## src/rtl/vc_credit_tracker.sv

```systemverilog
// Per-output-port, per-VC credit counters with VC occupancy tracking.
// Produces registered blocked/free vectors, indexed p*NV+v, plus a sticky protocol-error flag.
module vc_credit_tracker #(
  parameter int NP        = 5,
  parameter int NV        = 4,
  parameter int BUF_DEPTH = 4,
  parameter int CNT_W     = 3
) (
  input  logic                  clk,
  input  logic                  rst,
  input  logic                  flit_sent,
  input  logic [NP-1:0]         flit_port,
  input  logic [NV-1:0]         flit_vc,
  input  logic                  flit_tail,
  input  logic [NP-1:0]         credit_valid,
  input  logic [NP*NV-1:0]      credit_vc,
  input  logic [NP*NV-1:0]      vc_alloc,
  output logic [NP*NV-1:0]      vc_blocked,
  output logic [NP*NV-1:0]      vc_free,
  output logic [NP*NV*CNT_W-1:0] credit_count,
  output logic                  error
);

  localparam int N = NP * NV;
  localparam logic [CNT_W-1:0] FULL = CNT_W'(BUF_DEPTH);

  function automatic logic onehot_p(input logic [NP-1:0] x);
    return (x != '0) && ((x & (x - NP'(1))) == '0);
  endfunction

  function automatic logic onehot_v(input logic [NV-1:0] x);
    return (x != '0) && ((x & (x - NV'(1))) == '0);
  endfunction

  // VC state per entry: FREE (free=1), BUSY (free=0, pend=0), DRAINING (free=0, pend=1).
  logic [CNT_W-1:0] cnt_q [N];
  logic [CNT_W-1:0] cnt_d [N];
  logic [N-1:0]     blk_q, blk_d;
  logic [N-1:0]     free_q, free_d;
  logic [N-1:0]     pend_q, pend_d;
  logic             err_q, err_d;

  logic             send_ok;
  logic [NP-1:0]    credit_ok;
  logic [N-1:0]     dec, inc;

  // Malformed sends and credits are dropped before they reach any counter.
  always_comb begin
    send_ok = flit_sent && onehot_p(flit_port) && onehot_v(flit_vc);
    for (int p = 0; p < NP; p++) begin
      credit_ok[p] = credit_valid[p] && onehot_v(credit_vc[p*NV +: NV]);
    end
    for (int p = 0; p < NP; p++) begin
      for (int v = 0; v < NV; v++) begin
        dec[p*NV+v] = send_ok && flit_port[p] && flit_vc[v];
        inc[p*NV+v] = credit_ok[p] && credit_vc[p*NV+v];
      end
    end
  end

  always_comb begin
    err_d = err_q;
    if (flit_sent && !send_ok) err_d = 1'b1;
    for (int p = 0; p < NP; p++) begin
      if (credit_valid[p] && !credit_ok[p]) err_d = 1'b1;
    end
    for (int i = 0; i < N; i++) begin
      cnt_d[i]  = cnt_q[i];
      free_d[i] = free_q[i];
      pend_d[i] = pend_q[i];
      if (dec[i] && !inc[i]) begin
        if (cnt_q[i] == '0) err_d = 1'b1;
        else cnt_d[i] = cnt_q[i] - CNT_W'(1);
      end else if (inc[i] && !dec[i]) begin
        if (cnt_q[i] == FULL) err_d = 1'b1;
        else cnt_d[i] = cnt_q[i] + CNT_W'(1);
      end
      if (dec[i] && free_q[i]) err_d = 1'b1;
      if (free_q[i]) begin
        if (vc_alloc[i]) free_d[i] = 1'b0;
      end else begin
        if (vc_alloc[i]) err_d = 1'b1;
        // Release only once the tail is gone and every slot has been credited back.
        if (pend_q[i]) begin
          if (cnt_d[i] == FULL) begin
            free_d[i] = 1'b1;
            pend_d[i] = 1'b0;
          end
        end else if (dec[i] && flit_tail) begin
          if (cnt_d[i] == FULL) free_d[i] = 1'b1;
          else pend_d[i] = 1'b1;
        end
      end
      blk_d[i] = (cnt_d[i] == '0);
    end
  end

  always_ff @(posedge clk) begin
    if (rst) begin
      for (int i = 0; i < N; i++) cnt_q[i] <= FULL;
      blk_q  <= '0;
      free_q <= '1;
      pend_q <= '0;
      err_q  <= 1'b0;
    end else begin
      for (int i = 0; i < N; i++) cnt_q[i] <= cnt_d[i];
      blk_q  <= blk_d;
      free_q <= free_d;
      pend_q <= pend_d;
      err_q  <= err_d;
    end
  end

  assign vc_blocked = blk_q;
  assign vc_free    = free_q;
  assign error      = err_q;

  for (genvar g = 0; g < N; g++) begin : g_cnt
    assign credit_count[g*CNT_W +: CNT_W] = cnt_q[g];
  end

endmodule

```

## config.mk

```make
export PLATFORM = ihp-sg13g2
export DESIGN_NAME = vc_credit_tracker
export DESIGN_NICKNAME = d
export VERILOG_FILES = /design/src/rtl/vc_credit_tracker.sv
export SDC_FILE = /design/constraint.sdc
export NUM_CORES = 1
export LEC_CHECK = 0
export CAP_MARGIN = 20
export CORE_ASPECT_RATIO = 2
export CORE_UTILIZATION = 35
export CTS_CLUSTER_DIAMETER = 100
export DETAILED_ROUTE_END_ITERATION = 10
export DONT_BUFFER_PORTS = 1
export GPL_TIMING_DRIVEN = 0
export PLACE_DENSITY = 0.46
export REMOVE_ABC_BUFFERS = 1
export SYNTH_ARGS = -nofsm -noshare
export SYNTH_HDL_FRONTEND = slang
export SYNTH_SLANG_ARGS = --single-unit
```

## constraint.sdc

```tcl
create_clock -name clk -period 3.8 [get_ports clk]
set_input_delay 0.76 -clock clk [delete_from_list [all_inputs] [get_ports clk]]
set_output_delay 0.76 -clock clk [all_outputs]
set_load 0.01 [all_outputs]
```

# --- Word-level counts from Yosys, hierarchy flattened ---
# Memory sizes are Yosys's and may differ from the RTL's.
# Cells that the tools add are included.
op_classes:
  muxes: 409
  n_addsub: 47
  eq_ne: 40
  n_bitwise: 27
  reduce_logical: 245
op_table:
  columns: ["cell", "count"]
  rows:
  - ["$mux W1", 309]
  - ["$mux W3", 100]
  - ["$logic_and A1 B1 Y1", 145]
  - ["$eq A3 B3 Y1 const B", 40]
  - ["$logic_not A3 Y1", 40]
  - ["$add A3 B1 Y3 const B", 20]
  - ["$sub A3 B1 Y3 const B", 20]
  - ["$logic_not A1 Y1", 46]
  - ["$and A4 B4 Y4", 6]
  - ["$logic_not A4 Y1", 6]
  - ["$reduce_bool A4 Y1", 6]
  - ["$sub A4 B1 Y4 const B", 6]
  - ["$or A1 B1 Y1", 20]
  - ["$and A5 B5 Y5", 1]
  - ["$logic_not A5 Y1", 1]
  - ["$reduce_bool A5 Y1", 1]
  - ["$sub A5 B1 Y5 const B", 1]
word_totals:
  output_inout_bits: 101
  input_bits: 58
  word_cells: 792
  mem_bits_rw: 60
  memories: 1
  reg_bits: 61
mem_list:
  columns: ["name", "words", "width", "rd", "rd_clocked_by_memory_dff", "write_ports", "line_no", "source"]
  rows:
  - ["cnt_q", 20, 3, 20, 0, 20, "36", "logic [CNT_W-1:0] cnt_q [N];"]

# --- Logic depth before layout (Yosys ltp) ---
# Gate-level depths: netlist of run 1.
depth:
  word_depth: 134
  mapped_depth: 12
  depth_no_buf: 8

# --- Least setup slack after synthesis of run 1 ---
# OpenSTA, ideal clock, no wires.
synth_timing:
  path_kind: "input -> register"
  from: "in flit_vc[1]"
  to: "reg err_q, in the netlist error"
  path_buffers: 2
  setup_ps: 128
  stages: 10
  t_arrival_ps: 1989
  t_required_ps: 3672
  setup_slack_ps: 1683
  path_cell_list: "or2_1 > a221oi_1 > buf_4 > and4_1 > buf_2 > mux2_1 > a22oi_1 > nand4_1 > nor4_1 > a21oi_1"
synth_via:
  elab_chain_len: 133
  elab_cells_between_ends: 259
  cone_classes: "add/sub (1); mux (146); bitwise (1); reduce/logical (111)"
synth_lines:
  columns: ["element", "line_no", "source"]
  rows:
  - ["start, declared", "13", "input logic [NV-1:0] flit_vc,"]
  - ["$sub A4 B1 Y4", "32", "return (x != '0) && ((x & (x - NV'(1))) == '0);"]
  - ["$and A4 B4 Y4", "32", null]
  - ["$logic_not A4 Y1", "32", null]
  - ["$logic_and A1 B1 Y1", "32", null]
  - ["$logic_and A1 B1 Y1", "49", "send_ok = flit_sent && onehot_p(flit_port) && onehot_v(flit_vc);"]
  - ["$logic_not A1 Y1", "63", "if (flit_sent && !send_ok) err_d = 1'b1;"]
  - ["$logic_and A1 B1 Y1", "63", null]
  - ["$mux W1", "63", null]
  - ["[117 not listed]", null, null]
  - ["$mux W1", "82", "if (vc_alloc[i]) err_d = 1'b1;"]
  - ["$mux W1", "79", "if (free_q[i]) begin"]
  - ["$mux W1", "75", "if (cnt_q[i] == FULL) err_d = 1'b1;"]
  - ["$mux W1", "74", "end else if (inc[i] && !dec[i]) begin"]
  - ["$mux W1", "71", "if (dec[i] && !inc[i]) begin"]
  - ["$mux W1 (*)", "78", "if (dec[i] && free_q[i]) err_d = 1'b1;"]
  - ["$mux W1", "82", null]
  - ["$mux W1 (*)", "79", null]
  - ["end signal, assigned", "110", "err_q <= err_d;"]
  - ["end, declared", "41", "logic err_q, err_d;"]
# Mark *: on every way between the ends. The rest lies on a longest branch, timed or not.
# A chain may end at the register's enable or synchronous reset.

# --- Final worst setup path of run 1 ---
# Same ends and word-level chain as after synthesis.

==> impl_metrics.toml, run 1 <==
[outcome]
status = "finished with violations"
violations = "fanout limit"

[finish]
seq_area_sq_um = 5930
area_growth_pct = 15.3
n_antenna_cell = 0
fin_cells = 1452
finalNetCount = 1505
multi_input_area_sq_um = 9720
layout-drive-gt1-share_pct = 4.55
fin_area_sq_um = 19800
n_fill_cell = 3119
utilization_pct = 40.9

[floorplan]
n_tap_cell = 0
rows = 82
ioPinCount = 159
die_h_microns = 348
coreArea_sq_um = 48400
fp.dieArea_sq_um = 66600
initial_core_util_pct = 35.5
die_w_microns = 192

[setup_path]
worstSetupStartpointType = "input port"
worstPathBufferInverterCount = 2
end_kind = "register"
reg2regPathDepth = 8
crit_fanout = 12
crit_type = "in -> reg"
slowest_stage = "a221oi_1"
path_cells = "or2_1 -> a221oi_1 -> buf_1 -> buf_1 -> nand4_1 -> nand3_1 -> nand2b_1 -> a221oi_1 -> and4_1 -> a21oi_1"
cp.depth = 10
crit_required_ns = 3.97
critPathMaxStageDelay_ns = 0.40
crit_family = "simple AND/OR/NAND/NOR gates"
cp.arrival_ns = 3.06

[yosys]
synth_area_leaders = "dfrbpq_1, nor2_1, a21oi_1"
synthFlopType = "dfrbpq_1"
syn_inst = 1331
ys_seq_area_share_pct = 34.6
ys_types = 34
netlist_area_sq_um = 17100
ys.warnings.count = 1
yosysTopAreaCellShare_pct = 34.6
ys_ff_latch = 121
post-synth-top-area-cell = "dfrbpq_1"
postSynthAreaPerCell_sq_um = 12.9

[detailed_routing]
ant_nets = 0
drt-total-wl_mm = 46.5
drc = 0
initialDrtViolationCount = 669
num_vias = 9359
vias_per_cell = 6.45
wl_per_cell_microns = 32.0
first_pass_iters = 5

[sta]
drv_slew = 0
rsz0062_at_grt = "no"
fin_skew_ns = 0.0140
hold_ws_ns = 0.295
fin_crit_sh_pct = 76.0
fin_crit_ns = 2.89
drv_fanout = 1
setup_viol = 0
relSlewSlack_pct = 73.0
fmax_ghz = 0.346
hold_viol = 0
worst_pin_slew_ns = 0.676

[power_and_ir_drop]
power_density_nw_per_um2 = 232
max-vdd-ir-drop_v = 0.00573
p_leak_nw = 1870
power.switching_mw = 0.853
seqPwrFrac_pct = 39.5
power.total_mw = 4.58
internal_power_mw = 3.73
swShare_pct = 18.6
comb_power_share_pct = 6.0
clkPwrFrac_pct = 54.5

[grt]
grt_pass1_vias = 8862
grt_pass1_wl_mm = 68.1
grt_use_total_pct = 9.32
grt-ovfl-total = 0
grt_max_degree = 89
antenna_found_initial = 0

[hold_path]
worstHoldPathCells = 2
hold_class = "reg -> reg"

[placed_design]
place_inst = 1396
gp_congestion = 0.523
dp_hpwl_mm = 36.5
numPortBuffers = 0
placed_cell_area_sq_um = 17500

[clock_tree]
clk_pin_slew_ns = 0.02
numCtsBuffers = 49
clk_latency_ns = 0.30
cts_sinks = 121
postCtsSetupBuffers = 0
cts_resized = 0
h-tree-depth = 5
clockBufferDepth = 3
cts_tree = "built"
root_buffer = "buf_16"
ctsHoldBuffers = 0

[job]
drv_cap = 0
sequential cells by signal (all words and copies together) (netlist names):
| name | count |
|---|---|
| error | 1 |
| vc_free | 20 |
| cnt_q | 60 |
| vc_blocked | 20 |
| pend_q | 20 |
synth_stat cells, types with 4 or more instances:
cell	number
nand2_1	65
a21oi_1	128
xor2_1	4
and4_1	15
nand3b_1	21
and2_1	53
nand4_1	30
a221oi_1	18
and3_1	19
nor3_2	5
inv_1	74
xnor2_1	21
nor2_1	166
or4_1	7
nand3_1	47
a21o_1	19
nand2b_1	57
nor4_2	5
dfrbpq_1	121
buf_2	24
o21ai_1	107
mux2_1	16
nor4_1	30
or3_1	7
nor2b_1	45
or2_1	22
nor2_2	4
buf_4	8
a22oi_1	45
nor3_1	43
buf_1	100
per-layer routing:
metal / wire length (microns) / vias up / part of all wire (%) / track usage, %
Metal3: 19900 / 279 / 43 / 14.1
Metal1: - / 4815 / - / -
Metal5: 40 / - / 0.086 / 0
Metal2: 24700 / 4257 / 53 / 24.0
Metal4: 1770 / 8 / 3.8 / 0.0718
cells in the final DEF (no fill, tap or decap), drive strengths merged, types with 47 or more instances in the layout:
cell and n:
tiehi 121, nand3 47, nor2 170, inv 81, nand2 65, o21ai 107
and2 53, a21oi 131, nor3 48, dfrbpq 121, nand2b 57, buf 127
worst min-delay path, delay by kind of cell, from the launching register on:
family	cells	cell delay (ns)
and+or+nand+nor	1	0.03
AOI/OAI and AO/OA	1	0.05
DFF	1	0.17
layout make-up:
cell class / count / share of cell area [%]
multi-input combinational: 1002 / 49.2
clock inverter: 7 / 0.193
timing repair buffer: 78 / 2.87
inverter: 74 / 2.04
clock buffer: 49 / 11.2
tie: 121 / 4.44
sequential: 121 / 30.0
power by group through the flow:
stage	Clock, mW	Sequential, mW	Combinational [mW]
after floorplan	0	1.81	0.180
after CTS	2.53	1.81	0.274
final	2.50	1.81	0.275
after detailed placement	0	1.82	0.273
after global placement	0	1.85	0.230
after global routing	2.61	1.82	0.311
cells by family (layout without fill, tap and decap cells):
kind of cell	Yosys count	in the layout	share of synthesized area, %
AND/OR/NAND/NOR	641	641	34.4
multiplexers	16	16	1.69
XOR/XNOR	25	25	2.12
AO/OA/AOI/OAI	320	320	18.5
buffers and inverters	207	208	8.67
flip-flops	121	121	34.6
other	1	121	0.0423
final timing paths:
kind                            from                      end  slack [ns]
max                       flit_vc[1]         error$_SDFF_PP0_        0.91
min          pend_q[15]$_SDFFE_PP0N_  pend_q[15]$_SDFFE_PP0N_        0.29
max reg2reg   vc_free[12]$_SDFF_PP1_         error$_SDFF_PP0_        2.13
min reg2reg  pend_q[15]$_SDFFE_PP0N_  pend_q[15]$_SDFFE_PP0N_        0.29
per-stage QoR:
step / setup TNS [ns] / setup slack, ns
final: 0 / 0.913
after global routing: 0 / 0.857
after CTS: 0 / 1.00
after detailed placement: 0 / 0.671
after global placement: -4.49 / -0.534
after floorplan: 0 / 0.918
No activity file was read; power rests on OpenSTA's default activity.
==> inputs of run 2 (changes only) <==
--- a/config.mk
+++ b/config.mk
@@ -5,6 +5,7 @@
 export SDC_FILE = /design/constraint.sdc
 export NUM_CORES = 1
 export LEC_CHECK = 0
+export ABC_AREA = 1
 export CAP_MARGIN = 20
 export CORE_ASPECT_RATIO = 2
 export CORE_UTILIZATION = 35
@@ -12,7 +13,7 @@
 export DETAILED_ROUTE_END_ITERATION = 10
 export DONT_BUFFER_PORTS = 1
 export GPL_TIMING_DRIVEN = 0
-export PLACE_DENSITY = 0.46
+export PLACE_DENSITY = 0.48
 export REMOVE_ABC_BUFFERS = 1
 export SYNTH_ARGS = -nofsm -noshare
 export SYNTH_HDL_FRONTEND = slang
==> constraint.sdc (replaced) <==
create_clock -name clk -period 2.43 [get_ports clk]
set_input_delay 0.486 -clock clk [delete_from_list [all_inputs] [get_ports clk]]
set_output_delay 0.486 -clock clk [all_outputs]
set_load 0.01 [all_outputs]
==> run 2 against run 1 <==
  * The flow still finishes with violations (fanout limit)
  * Area after synthesis is 9.6% lower
  * Setup slack worse by 0.62 ns
  * Die area is 8.3% lower
  * Sequential share of layout area is 2.4 points higher
  * Final cell count is 1.2% lower
  * Non-clock buffer count is 65 lower
  * Critical endpoint unchanged
  * Largest power group unchanged
  * Count of clock-buffer cells in the layout stayed put
  * Clock skew is 0.0069 ns lower
  * Critical path type unchanged
  * Sequential power is 51% higher
  * Register-to-register slack worse by 1.3 ns
==> impl_metrics.toml, run 2 <==
[grt]
grt_use_total_pct = 8.68
grt_pass1_vias = 7551
grt-ovfl-total = 0
antenna_found_initial = 0
grt_max_degree = 64
grt_pass1_wl_mm = 57.6

[power_and_ir_drop]
p_leak_nw = 1670
max-vdd-ir-drop_v = 0.00846
power.total_mw = 6.94
power_density_nw_per_um2 = 379

[sta]
drv_slew = 0
fin_crit_sh_pct = 88.1
fin_crit_ns = 2.14
worst_pin_slew_ns = 0.521
hold_viol = 0
fin_skew_ns = 0.00718
rsz0062_at_grt = "no"
setup_viol = 0
drv_fanout = 1
fmax_ghz = 0.467
relSlewSlack_pct = 79.2

[detailed_routing]
wl_per_cell_microns = 27.2
initialDrtViolationCount = 355
first_pass_iters = 4
metal3_length_mm = 15.7
metal2Wirelength_mm = 22.6
vias_per_cell = 5.48
drt-total-wl_mm = 39.0
wl_metal4_microns = 710
ant_nets = 0
drc = 0
num_vias = 7860

[finish]
seq_area_sq_um = 5930
fin_cells = 1434
n_antenna_cell = 0
largest_register_ffs = 60
final_common_cell = "nand2_1"
largest-register = "cnt_q"
multi_input_area_sq_um = 8380
finalNetCount = 1487
layout-drive-gt1-share_pct = 9.62
area_growth_pct = 18.2
n_fill_cell = 2846
mostFrequentLayoutCells = "nand2_1, nor2_1, inv_1, dfrbpq_1, tiehi"

[hold_path]
hold_class = "in -> reg"
worstHoldPathCells = 1

[setup_path]
end_kind = "register"
worstSetupStartpointType = "input port"
crit_fanout = 8
worst_path_most_repeated_cell = "nand2_1"
reg2regPathDepth = 15
critPathMaxStageDelay_ns = 0.20
crit_required_ns = 2.61
path_cells = "inv_2 -> nand4_1 -> nand2_2 -> buf_2 -> nand3_1 -> buf_1 -> buf_1 -> nor2_2 -> nand2_1 -> nor2_1 -> o21ai_1 -> nand2_1 -> nand2_1 -> nor2_1 -> nand2_2 -> nor3_2 -> nor2b_1"
slowest_stage = "nand4_1"
cp.arrival_ns = 2.32
crit_type = "in -> reg"

[floorplan]
die_w_microns = 184
initial_core_util_pct = 35.4
n_tap_cell = 0
rows = 78
ioPinCount = 159
coreArea_sq_um = 43700
die_h_microns = 333
fp.dieArea_sq_um = 61100

[yosys]
syn_inst = 1277
synthFlopType = "dfrbpq_1"
ys_types = 30
synth.most_common_cell = "nand2_1"
netlist_top_cells_count = "nand2_1, nor2_1, inv_1"
ys_seq_area_share_pct = 38.2
ys_ff_latch = 121
netlist_area_sq_um = 15500
yosysTopAreaCellShare_pct = 38.2
ys.warnings.count = 1
postSynthAreaPerCell_sq_um = 12.1
synth_area_leaders = "dfrbpq_1, nand2_1, nor2_1"
post-synth-top-area-cell = "dfrbpq_1"

[clock_tree]
numCtsBuffers = 49
cts_sinks = 121
h-tree-depth = 5
clk_pin_slew_ns = 0.02
clockBufferDepth = 3
ctsHoldBuffers = 0
root_buffer = "buf_16"
clk_latency_ns = 0.30
cts_tree = "built"

[outcome]
status = "finished with violations"
violations = "fanout limit"

[placed_design]
numPortBuffers = 0
dp_hpwl_mm = 31.5
gp_congestion = 0.522
place_inst = 1378

[job]
drv_cap = 0
==> run 2: cell count changes after synthesis, moves of 48 or more <==
cell / before / now
o21ai_1: 107 / 37
a21oi_1: 128 / 80
nand2_1: 65 / 305
nor2_1: 166 / 224
inv_1: 74 / 131
buf_1: 100 / 18
and2_1: 53 / 1
nand3_1: 47 / 107
==> run 2: per-stage QoR <==
step           hold WS (ns)  utilization [%]  TNS [ns]  worst slack, ns  area (sq um)
6_report              0.253             41.9         0            0.289         18300
4_1_cts               0.236             41.9         0            0.199         18300
3_3_place_gp          0.283             36.5     -7.43           -0.409         16000
3_5_place_dp          0.288             36.7    -0.474           -0.119         16100
5_1_grt               0.229             41.9         0          0.00446         18300
2_1_floorplan         0.271                -         0            0.283         16000
==> run 2: what timing repair did <==
action                                  in CTS  in global routing
setup buffers                                0                  0
endpoints found under the setup margin       0                  3
gates resized for setup                      0                  2
==> run 2: layout make-up <==
cell class	instances	share of cell area, %
Tie cell	121	4.79
Sequential cell	121	32.4
Clock inverter	7	0.208
Timing Repair Buffer	13	0.525
Multi-Input combinational cell	984	45.8
Inverter	139	4.23
Clock buffer	49	12.1
==> run 2: cells by family after synthesis <==
logic type             share of synthesized area [%]
AO/OA/AOI/OAI                                   7.92
XOR/XNOR                                        1.50
buffers and inverters                           7.68
flip-flops                                      38.2
other                                         0.0468
AND/OR/NAND/NOR                                 44.6
==> run 2: where the power goes <==
| part | internal [mW] | switching (mW) |
|---|---|---|
| combinational | 0.0994 | 0.194 |
| clock | 2.92 | 0.978 |
| sequential | 2.69 | 0.0557 |
| total | 5.71 | 1.23 |
==> run 2: path summary, 6_finish.rpt <==
path	start	endpoint	slack, ns
worst max-delay path	flit_port[3]	error$_SDFF_PP0_	0.29
worst min-delay path	rst	cnt_q[1][9]$_SDFF_PP0_	0.25
worst min register to register	pend_q[14]$_SDFFE_PP0N_	pend_q[14]$_SDFFE_PP0N_	0.29
worst max register to register	vc_free[10]$_SDFF_PP1_	error$_SDFF_PP0_	0.87
==> run 2: worst max-delay path: cells and delay by family <==
family          cells  cell delay, ns
simple gates       12            1.15
buf+inv             4            0.56
compound gates      1            0.09
==> run 2: routing by layer <==
metal	up-vias	part of all wire, %	GRT usage (%)
Metal1	4341	-	-
Metal2	3410	58	23.3
Metal3	109	40	12.5
Metal4	0	1.8	0.0644
Metal5	-	0	0
==> inputs of run 3 (changes only) <==
--- a/config.mk
+++ b/config.mk
@@ -14,6 +14,7 @@
 export DONT_BUFFER_PORTS = 1
 export GPL_TIMING_DRIVEN = 0
 export PLACE_DENSITY = 0.48
+export RECOVER_POWER = 50
 export REMOVE_ABC_BUFFERS = 1
 export SYNTH_ARGS = -nofsm -noshare
 export SYNTH_HDL_FRONTEND = slang
==> run 3 against run 2 <==
  * The flow still finishes with violations (fanout limit)
  * Setup slack gained 0.0020 ns
  * Utilization about the same
  * Sequential share of layout area hardly changed
  * Fmax barely moved
  * Die area unchanged
  * First-iteration DRC count rose by 0.56%
  * Register-to-register slack hardly changed
  * Clock power hardly changed
  * Routed wire length hardly changed
  * Via count about the same
  * Non-clock buffer count unchanged
  * Critical path type unchanged
  * Largest cell class unchanged
==> impl_metrics.toml, run 3 (same netlist as run 2, synthesis figures left out) <==
[finish]
n_antenna_cell = 0
largest-register = "cnt_q"
final_common_cell = "nand2_1"
mostFrequentLayoutCells = "nand2_1, nor2_1, inv_1, dfrbpq_1, tiehi"
largest_register_ffs = 60
layout-drive-gt1-share_pct = 9.34
finalNetCount = 1487
area_growth_pct = 18.1

[floorplan]
n_tap_cell = 0
ioPinCount = 159
initial_core_util_pct = 35.4
die_w_microns = 184
coreArea_sq_um = 43700
die_h_microns = 333
fp.dieArea_sq_um = 61100
rows = 78

[setup_path]
end_kind = "register"
cp.arrival_ns = 2.31
crit_fanout = 8
critPathMaxStageDelay_ns = 0.20
crit_type = "in -> reg"
worstSetupStartpoint = "flit_port[3]"
worstSetupStartpointType = "input port"
slowest_stage = "nand4_1"
r2r_start = "vc_free[10]$_SDFF_PP1_"
path_cells = "inv_2 -> nand4_1 -> nand2_2 -> buf_2 -> nand3_1 -> buf_1 -> buf_1 -> nor2_2 -> nand2_1 -> nor2_1 -> o21ai_1 -> nand2_1 -> nand2_1 -> nor2_1 -> nand2_2 -> nor3_2 -> nor2b_1"
worst_path_most_repeated_cell = "nand2_1"
crit_required_ns = 2.61
reg2regPathDepth = 15

[placed_design]
numPortBuffers = 0
gp_congestion = 0.522
dp_hpwl_mm = 31.5

[sta]
drv_slew = 0
rsz0062_at_grt = "no"
tns_ns = 0
drv_fanout = 1
setup_viol = 0
fin_crit_ns = 2.14
hold_viol = 0
hold_ws_ns = 0.253
relSlewSlack_pct = 79.2
fmax_ghz = 0.467
fin_skew_ns = 0.00719
fin_crit_sh_pct = 88.0
worst_pin_slew_ns = 0.521

[clock_tree]
postCtsSetupBuffers = 0
cts_tree = "built"
clk_pin_slew_ns = 0.02
clk_latency_ns = 0.30
numCtsBuffers = 49
root_buffer = "buf_16"
cts_sinks = 121
clockBufferDepth = 3
h-tree-depth = 5

[power_and_ir_drop]
clkPwrFrac_pct = 56.2
swShare_pct = 17.7
internal_power_mw = 5.71
p_leak_nw = 1670
power_density_nw_per_um2 = 379
power.switching_mw = 1.23
seqPwrFrac_pct = 39.5
max-vdd-ir-drop_v = 0.00846
comb_power_share_pct = 4.2

[detailed_routing]
vias_per_cell = 5.48
drt-total-wl_mm = 39.0
wl_per_cell_microns = 27.2
first_pass_iters = 4
num_vias = 7857
ant_nets = 0
drc = 0
initialDrtViolationCount = 357

[job]
drv_cap = 0

[grt]
grt_use_total_pct = 8.68
grt_pass1_vias = 7551
antenna_found_initial = 0
grt_pass1_wl_mm = 57.6
grt_max_degree = 64
grt-ovfl-total = 0

[outcome]
violations = "fanout limit"
status = "finished with violations"

[hold_path]
hold_class = "in -> reg"
hp-start = "rst"
worstHoldPathCells = 1
run 3: cell count changes in the layout (fill, tap and decap cells not counted):
cell / change
nand2_2: -3
nor2_1: +1
nor2_2: -1
nand2_1: +3
run 3: timing repair:
action / CTS / global route
resized for setup: 0 / 2
hold buffers: 0 / 0
setup endpoints to repair: 0 / 3
run 3: final timing paths:
kind	end	slack, ns
hold / removal	cnt_q[1][9]$_SDFF_PP0_	0.25
setup / recovery	error$_SDFF_PP0_	0.29
setup reg to reg	error$_SDFF_PP0_	0.87
hold reg to reg	pend_q[14]$_SDFFE_PP0N_	0.29
run 3: routing by layer:
layer | share of wire [%] | GRT usage, % | up-vias | wire length (microns)
Metal1 | - | - | 4344 | -
Metal5 | 0 | 0 | - | 0
Metal3 | 40 | 12.5 | 104 | 15700
Metal2 | 58 | 23.3 | 3409 | 22700
Metal4 | 1.6 | 0.0644 | 0 | 634
run 3: power groups by stage:
| stage | sequential (mW) | combinational, mW | clock, mW |
|---|---|---|---|
| detailed placement | 2.77 | 0.295 | 0 |
| floorplan | 2.74 | 0.222 | 0 |
| CTS | 2.75 | 0.296 | 3.94 |
| global route | 2.75 | 0.338 | 4.07 |
| global placement | 2.77 | 0.289 | 0 |
| finish | 2.74 | 0.294 | 3.90 |
run 3: critical path, delay by kind of cell:
kind	cells	cell delay, ns
AO/OA/AOI/OAI	1	0.09
buffers and inverters	4	0.56
AND/OR/NAND/NOR	12	1.15
run 3: layout make-up:
cell class / instances / area [sq um]
fillers: 2849 / 25400
inverters: 139 / 775
clock buffers: 49 / 2220
clock inverters: 7 / 38.1
repair buffers: 13 / 96.2
flip-flops and latches: 121 / 5930
tie cells: 121 / 878
multi-input cells: 984 / 8370
run 3: stage by stage:
stage	area, sq um	total power [mW]	cells	util [%]	setup slack, ns
floorplan	16000	2.96	1365	-	0.283
global placement	16000	3.05	1365	36.5	-0.409
detailed placement	16100	3.06	1378	36.7	-0.119
CTS	18300	6.99	1434	41.9	0.199
global route	18300	7.16	1434	41.9	0.00498
finish	18300	6.94	1434	41.9	0.291
